File: src/rtl/physical_iob_word_lock.sv
// Word aligner for the LVDS receiver: steps the deserializer bitslip until a comma/SKP
// pattern is seen LOCK_CNT times in a row, then supervises lock and re-aligns on starvation.
module physical_iob_word_lock #(
   parameter int                DATA_W     = 10,
   parameter logic [DATA_W-1:0] PATTERN_N  = 10'h33c,
   parameter logic [DATA_W-1:0] PATTERN_P  = 10'h0c3,
   parameter int                SETTLE_CYC = 63,
   parameter int                HUNT_CYC   = 64,
   parameter int                LOCK_CNT   = 8,
   parameter int                LOSS_CYC   = 256,
   parameter int                SLIP_W     = 4
) (
   input  logic              i_clk,
   input  logic              local_arst_n,
   input  logic              i_start,
   input  logic              i_relock_en,
   input  logic [DATA_W-1:0] i_data,
   output logic [SLIP_W-1:0] o_slipbits,
   output logic              o_bitslip,
   output logic              o_run,
   output logic              o_done,
   output logic              o_fail,
   output logic              o_lost,
   output logic [7:0]        o_relock_cnt
);

   localparam int CNT_MAX_A = (SETTLE_CYC > HUNT_CYC) ? SETTLE_CYC : HUNT_CYC;
   localparam int CNT_MAX   = (CNT_MAX_A > LOSS_CYC) ? CNT_MAX_A : LOSS_CYC;
   localparam int CNT_W     = $clog2(CNT_MAX + 1);
   localparam logic [SLIP_W-1:0] MAX_SLIP = SLIP_W'(DATA_W - 1);

   typedef enum logic [2:0] {
      S_IDLE,
      S_SETTLE,
      S_HUNT,
      S_LOCKED,
      S_FAIL
   } state_t;

   state_t            state, state_nx;
   logic              r_start;
   logic [DATA_W-1:0] r_data;
   logic [CNT_W-1:0]  cnt, cnt_nx;
   logic [7:0]        cons, cons_nx;
   logic [SLIP_W-1:0] slips, slip_nx;
   logic [7:0]        relock, relock_nx;
   logic              bitslip_nx, lost_nx;
   logic              start_flag, match;

   assign start_flag = i_start & ~r_start;
   assign match      = (r_data == PATTERN_N) || (r_data == PATTERN_P);

   // cnt is shared: settle wait, hunt timer and starvation counter, each cleared on state entry.
   always_comb begin
      // NOTE: every combinational output gets a default first so no path can infer a latch.
      state_nx   = state;
      cnt_nx     = cnt;
      cons_nx    = cons;
      slip_nx    = slips;
      relock_nx  = relock;
      bitslip_nx = 1'b0;
      lost_nx    = 1'b0;
      if (start_flag) begin
         state_nx  = S_SETTLE;
         cnt_nx    = '0;
         cons_nx   = '0;
         slip_nx   = '0;
         relock_nx = '0;
      end else begin
         unique case (state)
            S_SETTLE: begin
               if (cnt == CNT_W'(SETTLE_CYC - 1)) begin
                  state_nx = S_HUNT;
                  cnt_nx   = '0;
                  cons_nx  = '0;
               end else begin
                  cnt_nx = cnt + 1'b1;
               end
            end
            S_HUNT: begin
               if (match && (cons == 8'(LOCK_CNT - 1))) begin
                  state_nx = S_LOCKED;
                  cnt_nx   = '0;
                  cons_nx  = '0;
               end else if (cnt == CNT_W'(HUNT_CYC - 1)) begin
                  cnt_nx  = '0;
                  cons_nx = '0;
                  if (slips == MAX_SLIP) begin
                     state_nx = S_FAIL;
                  end else begin
                     state_nx   = S_SETTLE;
                     slip_nx    = slips + 1'b1;
                     bitslip_nx = 1'b1;
                  end
               end else begin
                  cnt_nx  = cnt + 1'b1;
                  cons_nx = match ? cons + 8'd1 : 8'd0;
               end
            end
            S_LOCKED: begin
               if (match) begin
                  cnt_nx = '0;
               end else if (cnt == CNT_W'(LOSS_CYC - 1)) begin
                  lost_nx = 1'b1;
                  cnt_nx  = '0;
                  if (i_relock_en) begin
                     state_nx  = S_SETTLE;
                     slip_nx   = '0;
                     relock_nx = (relock == 8'hff) ? relock : relock + 8'd1;
                  end else begin
                     state_nx = S_FAIL;
                  end
               end else begin
                  cnt_nx = cnt + 1'b1;
               end
            end
            default: ;
         endcase
      end
   end

   // Status outputs are registered from the next-state decision.
   always_ff @(posedge i_clk or negedge local_arst_n) begin
      if (!local_arst_n) begin
         state     <= S_IDLE;
         r_start   <= 1'b0;
         r_data    <= '0;
         cnt       <= '0;
         cons      <= '0;
         slips     <= '0;
         relock    <= '0;
         o_bitslip <= 1'b0;
         o_lost    <= 1'b0;
         o_run     <= 1'b0;
         o_done    <= 1'b0;
         o_fail    <= 1'b0;
      end else begin
         state     <= state_nx;
         r_start   <= i_start;
         r_data    <= i_data;
         cnt       <= cnt_nx;
         cons      <= cons_nx;
         slips     <= slip_nx;
         relock    <= relock_nx;
         o_bitslip <= bitslip_nx;
         o_lost    <= lost_nx;
         o_run     <= (state_nx == S_SETTLE) || (state_nx == S_HUNT);
         o_done    <= (state_nx == S_LOCKED);
         o_fail    <= (state_nx == S_FAIL);
      end
   end

   assign o_slipbits   = slips;
   assign o_relock_cnt = relock;

endmodule
File: config.mk
export PLATFORM = asap7
export DESIGN_NAME = physical_iob_word_lock
export DESIGN_NICKNAME = d
export VERILOG_FILES = /design/src/rtl/physical_iob_word_lock.sv
export SDC_FILE = /design/constraint.sdc
export NUM_CORES = 1
export LEC_CHECK = 0
export BUFFER_PORTS_ARGS = -buffer_cell BUFx2_ASAP7_75t_R
export CORE_MARGIN = 2
export CORE_UTILIZATION = 35
export CORNER = BC
export CTS_CLUSTER_DIAMETER = 40
export CTS_CLUSTER_SIZE = 14
export DETAILED_ROUTE_END_ITERATION = 8
export SETUP_SLACK_MARGIN = 10.0
export SLEW_MARGIN = 20
export SYNTH_ARGS = -nofsm -noshare
export SYNTH_HDL_FRONTEND = slang
export SYNTH_SLANG_ARGS = --single-unit
File: constraint.sdc
# times in ps, capacitances in fF
create_clock -name i_clk -period 480 [get_ports i_clk]
set_input_delay 24 -clock i_clk [delete_from_list [all_inputs] [get_ports i_clk]]
set_output_delay 24 -clock i_clk [all_outputs]
set_load 3 [all_outputs]
==> flow_metrics.py, run 1 <==
metrics = {
    "synthesis": {
        "synth_largest_area_cell": "DFFASRHQNx1_ASAP7_75t_R",
        "synth_sequential_area_ratio_pct": 50.3,
        "synthDominantCellAreaShare_pct": 50.3,
        "number_of_synthesized_register_bits": 48,
        "warnings_synthesis": 1,
        "synth.distinct_cells": 39,
        "synthTopCellsByArea": "DFFASRHQNx1_ASAP7_75t_R, AND3x1_ASAP7_75t_R, INVx1_ASAP7_75t_R, NAND2x1_ASAP7_75t_R, AND2x2_ASAP7_75t_R",
        "synth.cell_area_um2": 36.2,
        "synthesis.instances": 243,
        "synth_area_per_cell_um2": 0.149,
    },
    "global_routing": {
        "grt_first_pass_wirelength_um": 1050,
        "groute.usage.overall_pct": 3.99,
        "grt_overflow_total": 0,
        "maximum_number_of_pins_on_one_net_before_global_route_repair": 49,
        "number_of_global_route_vias_before_repair": 2318,
    },
    "placed_design": {
        "post_dp_cell_area_um2": 41.9,
        "dpl.hpwl_um": 478,
        "placer_congestion_estimate": 0.537,
        "port_buffers": 30,
        "post-place-cells": 386,
        "place_worst_setup_slack_ps": 218,
    },
    "route": {
        "finalWirelength_um": 644,
        "avgRoutedWirePerCell_um": 1.51,
        "firstDrtPassIters": 4,
        "vias_after_detailed_routing": 2544,
        "m3RoutedLength_um": 336,
        "drtAntennaViolNets": 0,
        "m4_routed_length_um": 36,
        "drt-initial-drc-count": 47,
        "route.detailed.drc": 0,
        "m2Wirelength_um": 243,
        "vias_per_cell": 5.97,
    },
    "run_status": {
        "result_of_the_run": "complete, no violations",
    },
    "floorplanning": {
        "effective_utilization_at_floorplan_pct": 35.9,
        "die-area_um2": 201,
        "die_height_um": 14.2,
        "chipWidth_um": 14.2,
        "standard_cell_rows": 37,
        "pin_count": 31,
        "core_area_um2": 101,
    },
    "clock_network": {
        "later_pin_clock_latency_in_the_skew_report_ps": 45,
        "tritoncts": "built",
        "ctsHtreeMaxLevel": 2,
        "clkSlewWorstSetupHoldPaths_ps": 36,
        "cts-resized-gates": 0,
        "ctsLongestPathBuffers": 2,
        "clkSinkCount": 48,
        "number_of_buffers_added_by_the_clock_tree_synthesis_step": 5,
        "clk_root_buffer_cell": "BUFx2_ASAP7_75t_R",
    },
    "worst_setup_path": {
        "crit_required_ps": 513,
        "crit_path_top_delay_cell": "DFFASRHQNx1_ASAP7_75t_R",
        "r2r_setup_slack_ps": 212,
        "critPathCaptureType": "flop",
        "cp_max_fo": 9,
        "critical_path_class": "flop to flop",
        "critical_path_startpoint_category": "flop",
        "cp_slowest_stage_delay_ps": 69,
        "cp_num_buf_inv": 1,
        "crit_family": "simple AND/OR/NAND/NOR gates",
        "timing.critical_path.arrival_ps": 301,
        "path_length_in_cells_of_the_critical_path": 7,
        "worst-r2r-cell-count": 7,
        "crit_path_cell_trace": "INVx1 -> AND3x1 -> AOI211x1 -> OR5x1 -> OR3x1 -> NAND2x1 -> AND3x2",
    },
    "sta": {
        "drv_slew": 0,
        "slew-limit-headroom_pct": 48.3,
        "setup_slack_ps": 212,
        "rsz0062_at_grt": "no",
        "tightestPinTransition_ps": 165,
        "min_period_over_period_pct": 55.9,
        "min_period_ps": 268,
        "finalHoldViolCount": 0,
        "hold_ws_ps": 2.47,
        "fmax_mhz": 3720,
        "setup_viol": 0,
        "finalClockSkew_ps": 5.85,
        "setup-tns-final_ps": 0,
    },
    "final_layout": {
        "ratio_of_cells_with_drive_above_1_in_the_final_layout_pct": 31.5,
        "nets": 365,
        "area_of_the_multi_input_gates_um2": 15.8,
        "postLayoutCoreUtil_pct": 44.5,
        "final-seq-area_um2": 18.2,
        "fillCellCount": 521,
        "postLayoutCellArea_um2": 44.9,
        "area_delta_synth_final_pct": 24.1,
        "antenna-diode-count": 0,
        "most_frequent_cells_in_the_layout": "BUFx2_ASAP7_75t_R, DFFASRHQNx1_ASAP7_75t_R, TIEHIx1_ASAP7_75t_R",
        "final_cell_count_without_fillers": 426,
        "layout_commonest_cell": "BUFx2_ASAP7_75t_R",
    },
    "job": {
        "max-cap-violations": 0,
    },
    "power_and_ir_drop": {
        "power.share.switching_pct": 37.0,
        "power.density_nw_per_um2": 5320,
        "power.switching_uw": 88.5,
        "leakage_nw": 20.9,
        "share_seq_of_total_power_pct": 51.4,
        "p_comb_share_pct": 17.5,
        "internal_power_uw": 151,
        "totalPowerFinal_uw": 239,
        "p_clk_share_pct": 31.1,
        "ir_drop_mv": 1.84,
    },
    "hold_path": {
        "min_path_type": "input pin to async pin",
    },
}
-- sequential cells by signal (all words and copies together), names as in the netlist, 3 cells and up --
signal        flops
state             3
o_slipbits        4
cons              8
r_data           10
o_relock_cnt      8
cnt               9
-- cells in the mapped netlist (all sizes together) --
cell and count:
AND4 7, AOI211 1, OA21 3, OA31 1, OAI22 1, OR2 4
NOR3 2, OR3 12, NAND2 17, AO221 2, OAI21 10, OR4 7
NOR2 7, XNOR2 4, OA33 1, OR5 4, BUF 8, NAND3 1
AOI22 2, XOR2 3, OA211 4, TIEHI 1, AO22 1, AO21 11
AOI21 5, AND5 3, AND2 15, AND3 23, INV 35, DFFASRHQN 48
-- power groups by stage --
stage	clock [mW]	combinational, mW	sequential, mW
4_1_cts	0.0776	0.0421	0.123
5_1_grt	0.0809	0.0445	0.124
3_3_place_gp	0	0.0362	0.126
2_1_floorplan	0	0.0294	0.123
6_report	0.0743	0.0420	0.123
3_5_place_dp	0	0.0364	0.126
-- kinds of logic after synthesis --
group	share of synthesized area, %
other	0.121
xor gates and xnor gates	3.14
buffers and inverters	6.08
and+or+nand+nor	26.9
AOI/OAI and AO/OA	13.5
DFF	50.3
-- layout make-up --
cell class | count | share of cell area [%]
Inverter | 35 | 3.41
Clock inverter | 3 | 0.681
Tie cell | 48 | 4.67
Sequential cell | 48 | 40.5
Clock buffer | 5 | 0.811
Multi-Input combinational cell | 151 | 35.1
Tap cell | 74 | 4.80
Timing Repair Buffer | 62 | 10.1
-- worst paths after layout --
check,from,endpoint
setup / recovery,state[1],cons[6]
hold / removal,local_arst_n,o_bitslip
setup reg to reg,state[1],cons[6]
hold reg to reg,o_relock_cnt[7],o_relock_cnt[7]
max in group asynchronous,local_arst_n,r_start
min in group i_clk,i_start,r_start
-- worst reg2reg max path, delay by kind of cell (launching register included) --
family                 cells  stage delay, ps
DFF                        1              69
AOI/OAI and AO/OA          1              24
and+or+nand+nor            5             139
buffers and inverters      1              26
-- per-layer routing --
metal / GRT usage, % / vias to the layer above / share of wire (%)
M3: 8.15 / 118 / 52
M1: - / 996 / -
M2: 8.74 / 1408 / 38
M7: 0 / - / 0
M5: 1.49 / 0 / 4.2
M4: 0.997 / 22 / 5.6
M6: 0 / 0 / 0
-- timing repair --
item	in CTS	in global routing
setup buffers	0	0
hold buffers	32	0
hold endpoints to repair	12	0
No activity file was read; power rests on OpenSTA's default activity.
==> run 2: changes to the inputs <==
--- a/config.mk
+++ b/config.mk
@@ -5,6 +5,7 @@
 export SDC_FILE = /design/constraint.sdc
 export NUM_CORES = 1
 export LEC_CHECK = 0
+export ABC_AREA = 1
 export BUFFER_PORTS_ARGS = -buffer_cell BUFx2_ASAP7_75t_R
 export CORE_MARGIN = 2
 export CORE_UTILIZATION = 35
==> constraint.sdc (replaced) <==
# times in ps, capacitances in fF
create_clock -name i_clk -period 220 [get_ports i_clk]
set_input_delay 11 -clock i_clk [delete_from_list [all_inputs] [get_ports i_clk]]
set_output_delay 11 -clock i_clk [all_outputs]
set_load 3 [all_outputs]
==> run 2 against run 1 <==
Compared with the run above:
- the run now ends with negative hold slack unresolved
- routed wire length rose by 23%
- register-to-register slack got worse by 210 ps
- total power rose to 3.9 times the previous value
- critical endpoint is now o_relock_cnt[0]
- synthesized cell count rose by 28%
- first-iteration DRC count fell by 15%
- die area rose by 15%
- final cell count rose by 32%
==> flow_metrics.py, run 2 <==
metrics = {
    "run_status": {
        "result_of_the_run": "finished, violations left",
        "violations": "negative hold slack",
    },
    "floorplanning": {
        "pin_count": 31,
        "chipWidth_um": 15.2,
        "standard_cell_rows": 40,
        "core_area_um2": 120,
        "die-area_um2": 232,
        "die_height_um": 15.2,
        "effective_utilization_at_floorplan_pct": 36.7,
    },
    "sta": {
        "min_period_over_period_pct": 97.6,
        "hold_ws_ps": -2.77,
        "setup_viol": 0,
        "finalHoldViolCount": 14,
        "drv_slew": 0,
        "rsz0062_at_grt": "yes",
        "fmax_mhz": 4660,
        "tightestPinTransition_ps": 156,
        "slew-limit-headroom_pct": 51.2,
        "finalClockSkew_ps": 3.18,
        "min_period_ps": 215,
    },
    "placed_design": {
        "port_buffers": 30,
        "placer_congestion_estimate": 0.573,
        "post_dp_cell_area_um2": 52.3,
        "dpl.hpwl_um": 581,
    },
    "global_routing": {
        "grt_first_pass_wirelength_um": 1320,
        "groute.usage.overall_pct": 4.30,
        "number_of_global_route_vias_before_repair": 2981,
        "grt_overflow_total": 0,
        "maximum_number_of_pins_on_one_net_before_global_route_repair": 49,
    },
    "final_layout": {
        "area_delta_synth_final_pct": 34.7,
        "fillCellCount": 643,
        "largest-register": "r_data",
        "postLayoutCellArea_um2": 59.3,
        "reg.largest.list": "r_data x10, cnt x9",
        "most_frequent_cells_in_the_layout": "BUFx2_ASAP7_75t_R, INVx1_ASAP7_75t_R, DFFASRHQNx1_ASAP7_75t_R, TIEHIx1_ASAP7_75t_R, BUFx3_ASAP7_75t_R",
        "layout_commonest_cell": "BUFx2_ASAP7_75t_R",
        "nets": 499,
        "largest_register_ff_count": 10,
        "ratio_of_cells_with_drive_above_1_in_the_final_layout_pct": 40.7,
        "postLayoutCoreUtil_pct": 49.4,
        "antenna-diode-count": 0,
    },
    "worst_setup_path": {
        "cp_slowest_stage_delay_ps": 50,
        "crit_path_cell_trace": "INVx1 -> NAND2x1 -> NOR2x1 -> NAND3x1 -> NAND3x1 -> NOR2x2 -> NAND2x2 -> NOR2x2 -> BUFx6f -> OAI21x1 -> AOI21x1",
        "crit_required_ps": 250,
        "cp_max_fo": 5,
        "beginning_of_the_worst_register_to_register_path": "r_data[4]",
        "crit_path_top_delay_cell": "DFFASRHQNx1_ASAP7_75t_R",
        "r2r_setup_slack_ps": 5,
        "critical_path_startpoint_category": "flop",
        "critPathCaptureType": "flop",
        "timing.critical_path.arrival_ps": 245,
        "critical_path.reg2reg.endpoint": "o_relock_cnt[0]",
        "worst-r2r-cell-count": 11,
        "crit_family": "simple AND/OR/NAND/NOR gates",
        "critical_path_class": "flop to flop",
        "path_length_in_cells_of_the_critical_path": 11,
        "critPathCapture": "o_relock_cnt[0]",
        "cp_num_buf_inv": 2,
        "setup.worst_path.start": "r_data[4]",
    },
    "synthesis": {
        "synth.top_cells.by_count": "INVx1_ASAP7_75t_R, DFFASRHQNx1_ASAP7_75t_R, NOR2x1_ASAP7_75t_R",
        "synthTopCellsByArea": "DFFASRHQNx1_ASAP7_75t_R, NOR2x1_ASAP7_75t_R, NAND2x1_ASAP7_75t_R, INVx1_ASAP7_75t_R, AOI21x1_ASAP7_75t_R",
        "synth_largest_area_cell": "DFFASRHQNx1_ASAP7_75t_R",
        "dominantRegCellSynth": "DFFASRHQNx1_ASAP7_75t_R",
        "warnings_synthesis": 1,
        "number_of_synthesized_register_bits": 48,
        "synth_sequential_area_ratio_pct": 41.3,
        "yosysMostFrequentCell": "INVx1_ASAP7_75t_R",
        "synthesis.instances": 312,
        "synth_area_per_cell_um2": 0.141,
        "synth.cell_area_um2": 44.0,
        "synthDominantCellAreaShare_pct": 41.3,
        "synth.distinct_cells": 32,
        "asyncSetResetFlopFracSynth_pct": 100,
    },
    "power_and_ir_drop": {
        "leakage_nw": 32.0,
        "ir_drop_mv": 7.01,
        "power.density_nw_per_um2": 15600,
    },
    "clock_network": {
        "later_pin_clock_latency_in_the_skew_report_ps": 44,
        "clk_root_buffer_cell": "BUFx4_ASAP7_75t_R",
        "clkSinkCount": 48,
        "clkSlewWorstSetupHoldPaths_ps": 20,
        "number_of_buffers_added_by_the_clock_tree_synthesis_step": 5,
        "ctsLongestPathBuffers": 2,
        "tritoncts": "built",
        "ctsHtreeMaxLevel": 2,
    },
    "route": {
        "vias_after_detailed_routing": 3063,
        "finalWirelength_um": 790,
        "avgRoutedWirePerCell_um": 1.40,
        "m2Wirelength_um": 308,
        "firstDrtPassIters": 4,
        "vias_per_cell": 5.43,
        "m3RoutedLength_um": 413,
        "route.detailed.drc": 0,
        "m4_routed_length_um": 52,
        "drt-initial-drc-count": 40,
        "drtAntennaViolNets": 0,
    },
    "job": {
        "max-cap-violations": 0,
    },
    "hold_path": {
        "min_path_type": "input pin to async pin",
    },
}
## run 2: power breakdown
group          switching, mW  internal (mW)
logic                  0.250          0.214
clock network          0.102         0.0575
registers             0.0337          0.268
## run 2: final cells by class
class | count | area [um2] | area share (%)
inverter | 54 | 2.39 | 4.03
tie | 48 | 2.10 | 3.54
clock inverter | 1 | 0.0729 | 0.123
timing repair buffer | 123 | 9.96 | 16.8
tap | 80 | 2.33 | 3.93
multi-input combinational | 205 | 23.7 | 40.0
clock buffer | 5 | 0.510 | 0.861
sequential | 48 | 18.2 | 30.7
## run 2: worst register-to-register path: stages, from the launching register on
cell                     delay [ps]
DFFASRHQNx1_ASAP7_75t_R          50
INVx1_ASAP7_75t_R                13
NAND2x1_ASAP7_75t_R              11
NOR2x1_ASAP7_75t_R               10
NAND3x1_ASAP7_75t_R              21
NAND3x1_ASAP7_75t_R              14
NOR2x2_ASAP7_75t_R               14
NAND2x2_ASAP7_75t_R              13
NOR2x2_ASAP7_75t_R               19
BUFx6f_ASAP7_75t_R               18
OAI21x1_ASAP7_75t_R               8
AOI21x1_ASAP7_75t_R              11
## run 2: kinds of logic (layout without fill, tap and decap cells)
group / count (synthesis) / count (layout) / synth area share, %
AOI/OAI and AO/OA: 56 / 56 / 14.8
xor gates and xnor gates: 14 / 14 / 5.10
buffers and inverters: 59 / 183 / 7.12
DFF: 48 / 48 / 41.3
other: 1 / 48 / 0.0993
and+or+nand+nor: 134 / 135 / 31.5
## run 2: metal layers
layer / part of all wire, % / track usage [%]
M4: 6.6 / 1.74
M6: 0 / 0
M5: 1.8 / 0.917
M3: 52 / 9.20
M7: 0 / 0
M2: 39 / 8.97
## run 2: worst min-delay path by stage
stage	from	end	slack, ps
floorplan	local_arst_n	cnt[0]	-6
global placement	i_data[5]	r_data[5]	12
detailed placement	i_data[2]	r_data[2]	12
CTS	local_arst_n	o_slipbits[2]	0.3
global route	local_arst_n	cons[7]	2
finish	local_arst_n	o_slipbits[3]	-3
## run 2: stage by stage
stage | setup WS [ps] | hold slack [ps] | std cells | setup TNS, ps | power [mW]
finish | 5.30 | -2.77 | 564 | 0 | 0.925
global route | -3.22 | 1.67 | 564 | -8.07 | 0.966
CTS | 8.83 | 0.318 | 554 | 0 | 0.913
detailed placement | 4.72 | 12.2 | 491 | 0 | 0.717
global placement | 7.18 | 12.1 | 491 | 0 | 0.713
floorplan | 1.25 | -5.90 | 359 | 0 | 0.642
## run 2: repair_timing
item	4_1_cts	5_1_grt
cloned	2	0
endpoints found under the hold margin	12	1
setup buffers	11	10
pin swaps	7	27
hold buffers	44	1
endpoints found under the setup margin	22	24
gates resized for setup	6	17
==> run 3: changes to the inputs <==
--- a/config.mk
+++ b/config.mk
@@ -13,6 +13,7 @@
 export CTS_CLUSTER_DIAMETER = 40
 export CTS_CLUSTER_SIZE = 14
 export DETAILED_ROUTE_END_ITERATION = 8
+export MAX_ROUTING_LAYER = M5
 export SETUP_SLACK_MARGIN = 10.0
 export SLEW_MARGIN = 20
 export SYNTH_ARGS = -nofsm -noshare
==> run 3 against run 2 <==
Compared with the run above:
- the run now ends clean
- combinational power about the same
- clock-buffer cell count increased by 2
- non-clock buffer count decreased by 5
- final area decreased by 1.6%
- utilization decreased by 0.81 points
- sequential share of layout area increased by 0.51 points
- total power increased by 3.1%
- setup slack improved by 1.8 ps
- via count decreased by 1.2%
- final cell count decreased by 0.53%
- largest power group unchanged
- highest routed layer unchanged
==> flow_metrics.py, run 3 (synthesized netlist as in run 2, its figures left out) <==
metrics = {
    "run_status": {
        "result_of_the_run": "complete, no violations",
    },
    "route": {
        "finalWirelength_um": 781,
        "drt-initial-drc-count": 80,
        "vias_per_cell": 5.40,
        "m2Wirelength_um": 322,
        "avgRoutedWirePerCell_um": 1.39,
        "m4_routed_length_um": 37,
        "route.detailed.drc": 0,
        "firstDrtPassIters": 2,
        "drtAntennaViolNets": 0,
        "vias_after_detailed_routing": 3027,
        "m3RoutedLength_um": 407,
    },
    "sta": {
        "min_period_over_period_pct": 96.8,
        "hold_ws_ps": 0.936,
        "slew-limit-headroom_pct": 49.4,
        "setup-tns-final_ps": 0,
        "setup_viol": 0,
        "drv_slew": 0,
        "min_period_ps": 213,
        "fmax_mhz": 4700,
        "finalClockSkew_ps": 3.31,
        "tightestPinTransition_ps": 162,
        "setup_slack_ps": 7.13,
        "rsz0062_at_grt": "yes",
        "finalHoldViolCount": 0,
    },
    "worst_setup_path": {
        "crit_path_cell_trace": "INVx1 -> NAND2x1 -> NOR2x1 -> NAND3x1 -> AOI21x1 -> NOR2x2 -> BUFx6f -> AND2x4 -> OR2x2 -> OAI21x1",
        "crit_family": "simple AND/OR/NAND/NOR gates",
        "crit_required_ps": 250,
        "critPathCaptureType": "flop",
        "timing.critical_path.arrival_ps": 243,
        "crit_path_top_delay_cell": "DFFASRHQNx1_ASAP7_75t_R",
        "cp_slowest_stage_delay_ps": 52,
        "critical_path_startpoint_category": "flop",
        "cp_num_buf_inv": 2,
        "critical_path_class": "flop to flop",
        "cp_max_fo": 4,
    },
    "placed_design": {
        "placer_congestion_estimate": 0.631,
        "dpl.hpwl_um": 578,
        "port_buffers": 30,
        "post-place-cells": 491,
        "place_worst_setup_slack_ps": 4.45,
    },
    "global_routing": {
        "number_of_global_route_vias_before_repair": 2925,
        "grt-busiest-layer": "M2",
        "grt_first_pass_wirelength_um": 1300,
        "maximum_number_of_pins_on_one_net_before_global_route_repair": 49,
        "groute.usage.overall_pct": 5.45,
        "globalRoutem4Util_pct": 1.25,
        "m3_capacity_usage_during_global_routing_pct": 9.07,
        "grt_overflow_total": 0,
        "m2_usage_pct": 9.10,
    },
    "clock_network": {
        "clkSlewWorstSetupHoldPaths_ps": 21,
        "clkSinkCount": 48,
        "ctsHtreeMaxLevel": 2,
        "later_pin_clock_latency_in_the_skew_report_ps": 44,
        "ctsLongestPathBuffers": 2,
        "tritoncts": "built",
        "number_of_buffers_added_by_the_clock_tree_synthesis_step": 5,
        "clk_root_buffer_cell": "BUFx4_ASAP7_75t_R",
    },
    "job": {
        "max-cap-violations": 0,
    },
    "final_layout": {
        "nets": 494,
        "largest-register": "r_data",
        "antenna-diode-count": 0,
        "reg.largest.list": "r_data x10, cnt x9",
        "area_delta_synth_final_pct": 32.4,
        "largest_register_ff_count": 10,
        "final_cell_count_without_fillers": 561,
        "ratio_of_cells_with_drive_above_1_in_the_final_layout_pct": 37.8,
        "layout_commonest_cell": "BUFx2_ASAP7_75t_R",
        "most_frequent_cells_in_the_layout": "BUFx2_ASAP7_75t_R, INVx1_ASAP7_75t_R, DFFASRHQNx1_ASAP7_75t_R, TIEHIx1_ASAP7_75t_R",
    },
    "power_and_ir_drop": {
        "leakage_nw": 30.7,
        "power.density_nw_per_um2": 16400,
        "ir_drop_mv": 7.93,
        "totalPowerFinal_uw": 954,
    },
    "floorplanning": {
        "die_height_um": 15.2,
        "die-area_um2": 232,
        "effective_utilization_at_floorplan_pct": 36.7,
        "core_area_um2": 120,
        "standard_cell_rows": 40,
        "pin_count": 31,
        "chipWidth_um": 15.2,
    },
    "hold_path": {
        "min_path_type": "input pin to flop",
    },
}
-- run 3: changes by cell type in the layout (fill, tap and decap cells not counted), sizes merged --
| cell | previous run | this run |
|---|---|---|
| BUF | 128 | 125 |
-- run 3: worst register-to-register path, delay by kind of cell (launching register included) --
family                 cells  stage delay (ps)
AOI/OAI and AO/OA          2               29
and+or+nand+nor            6               86
buffers and inverters      2               32
DFF                        1               52
-- run 3: per-layer routing --
layer	vias up	part of all wire, %
M7	-	0
M6	0	0
M5	0	1.7
M4	13	4.7
M3	71	52
M2	1682	41
M1	1261	-
-- run 3: metrics by stage --
stage | util [%] | area, um2
5_1_grt | 48.5 | 58.3
3_5_place_dp | 43.5 | 52.3
6_report | 48.5 | 58.3
3_3_place_gp | 43.5 | 52.3
4_1_cts | 47.7 | 57.3
2_1_floorplan | - | 46.1
-- run 3: final timing paths --
kind                               start  slack (ps)            end  cells past startpoint
min reg2reg                o_slipbits[2]          39  o_slipbits[2]                      1
max                            r_data[4]           7  o_slipbits[0]                     10
max reg2reg                    r_data[4]           7  o_slipbits[0]                     10
max in group asynchronous   local_arst_n         182         cnt[6]                      2
min in group asynchronous   local_arst_n           4      o_bitslip                      2
min                              i_start         0.9        r_start                      4
-- run 3: layout make-up --
cell class / instances / area [um2]
tap: 80 / 2.33
tie: 48 / 2.10
timing repair buffer: 118 / 9.40
clock inverter: 1 / 0.0875
multi-input combinational: 205 / 23.1
fill: 618 / 61.8
inverter: 54 / 2.36
clock buffer: 7 / 0.758
sequential: 48 / 18.2
-- run 3: timing repair --
item | CTS | global route
setup endpoints to repair | 23 | 23
cloned | 1 | 1
setup buffers | 6 | 9
endpoints found under the hold margin | 20 | 0
gates resized for setup | 4 | 4
pin swaps | 5 | 14
hold buffers | 45 | 0
-- run 3: power breakdown --
| part | total [mW] | switching, mW | leakage, nW | internal, mW |
|---|---|---|---|---|
| sequential | 0.300 | 0.0320 | 5.11 | 0.268 |
| clock | 0.193 | 0.109 | 0.641 | 0.0840 |
| combinational | 0.461 | 0.249 | 25.0 | 0.212 |
| total | 0.954 | 0.390 | 30.7 | 0.564 |
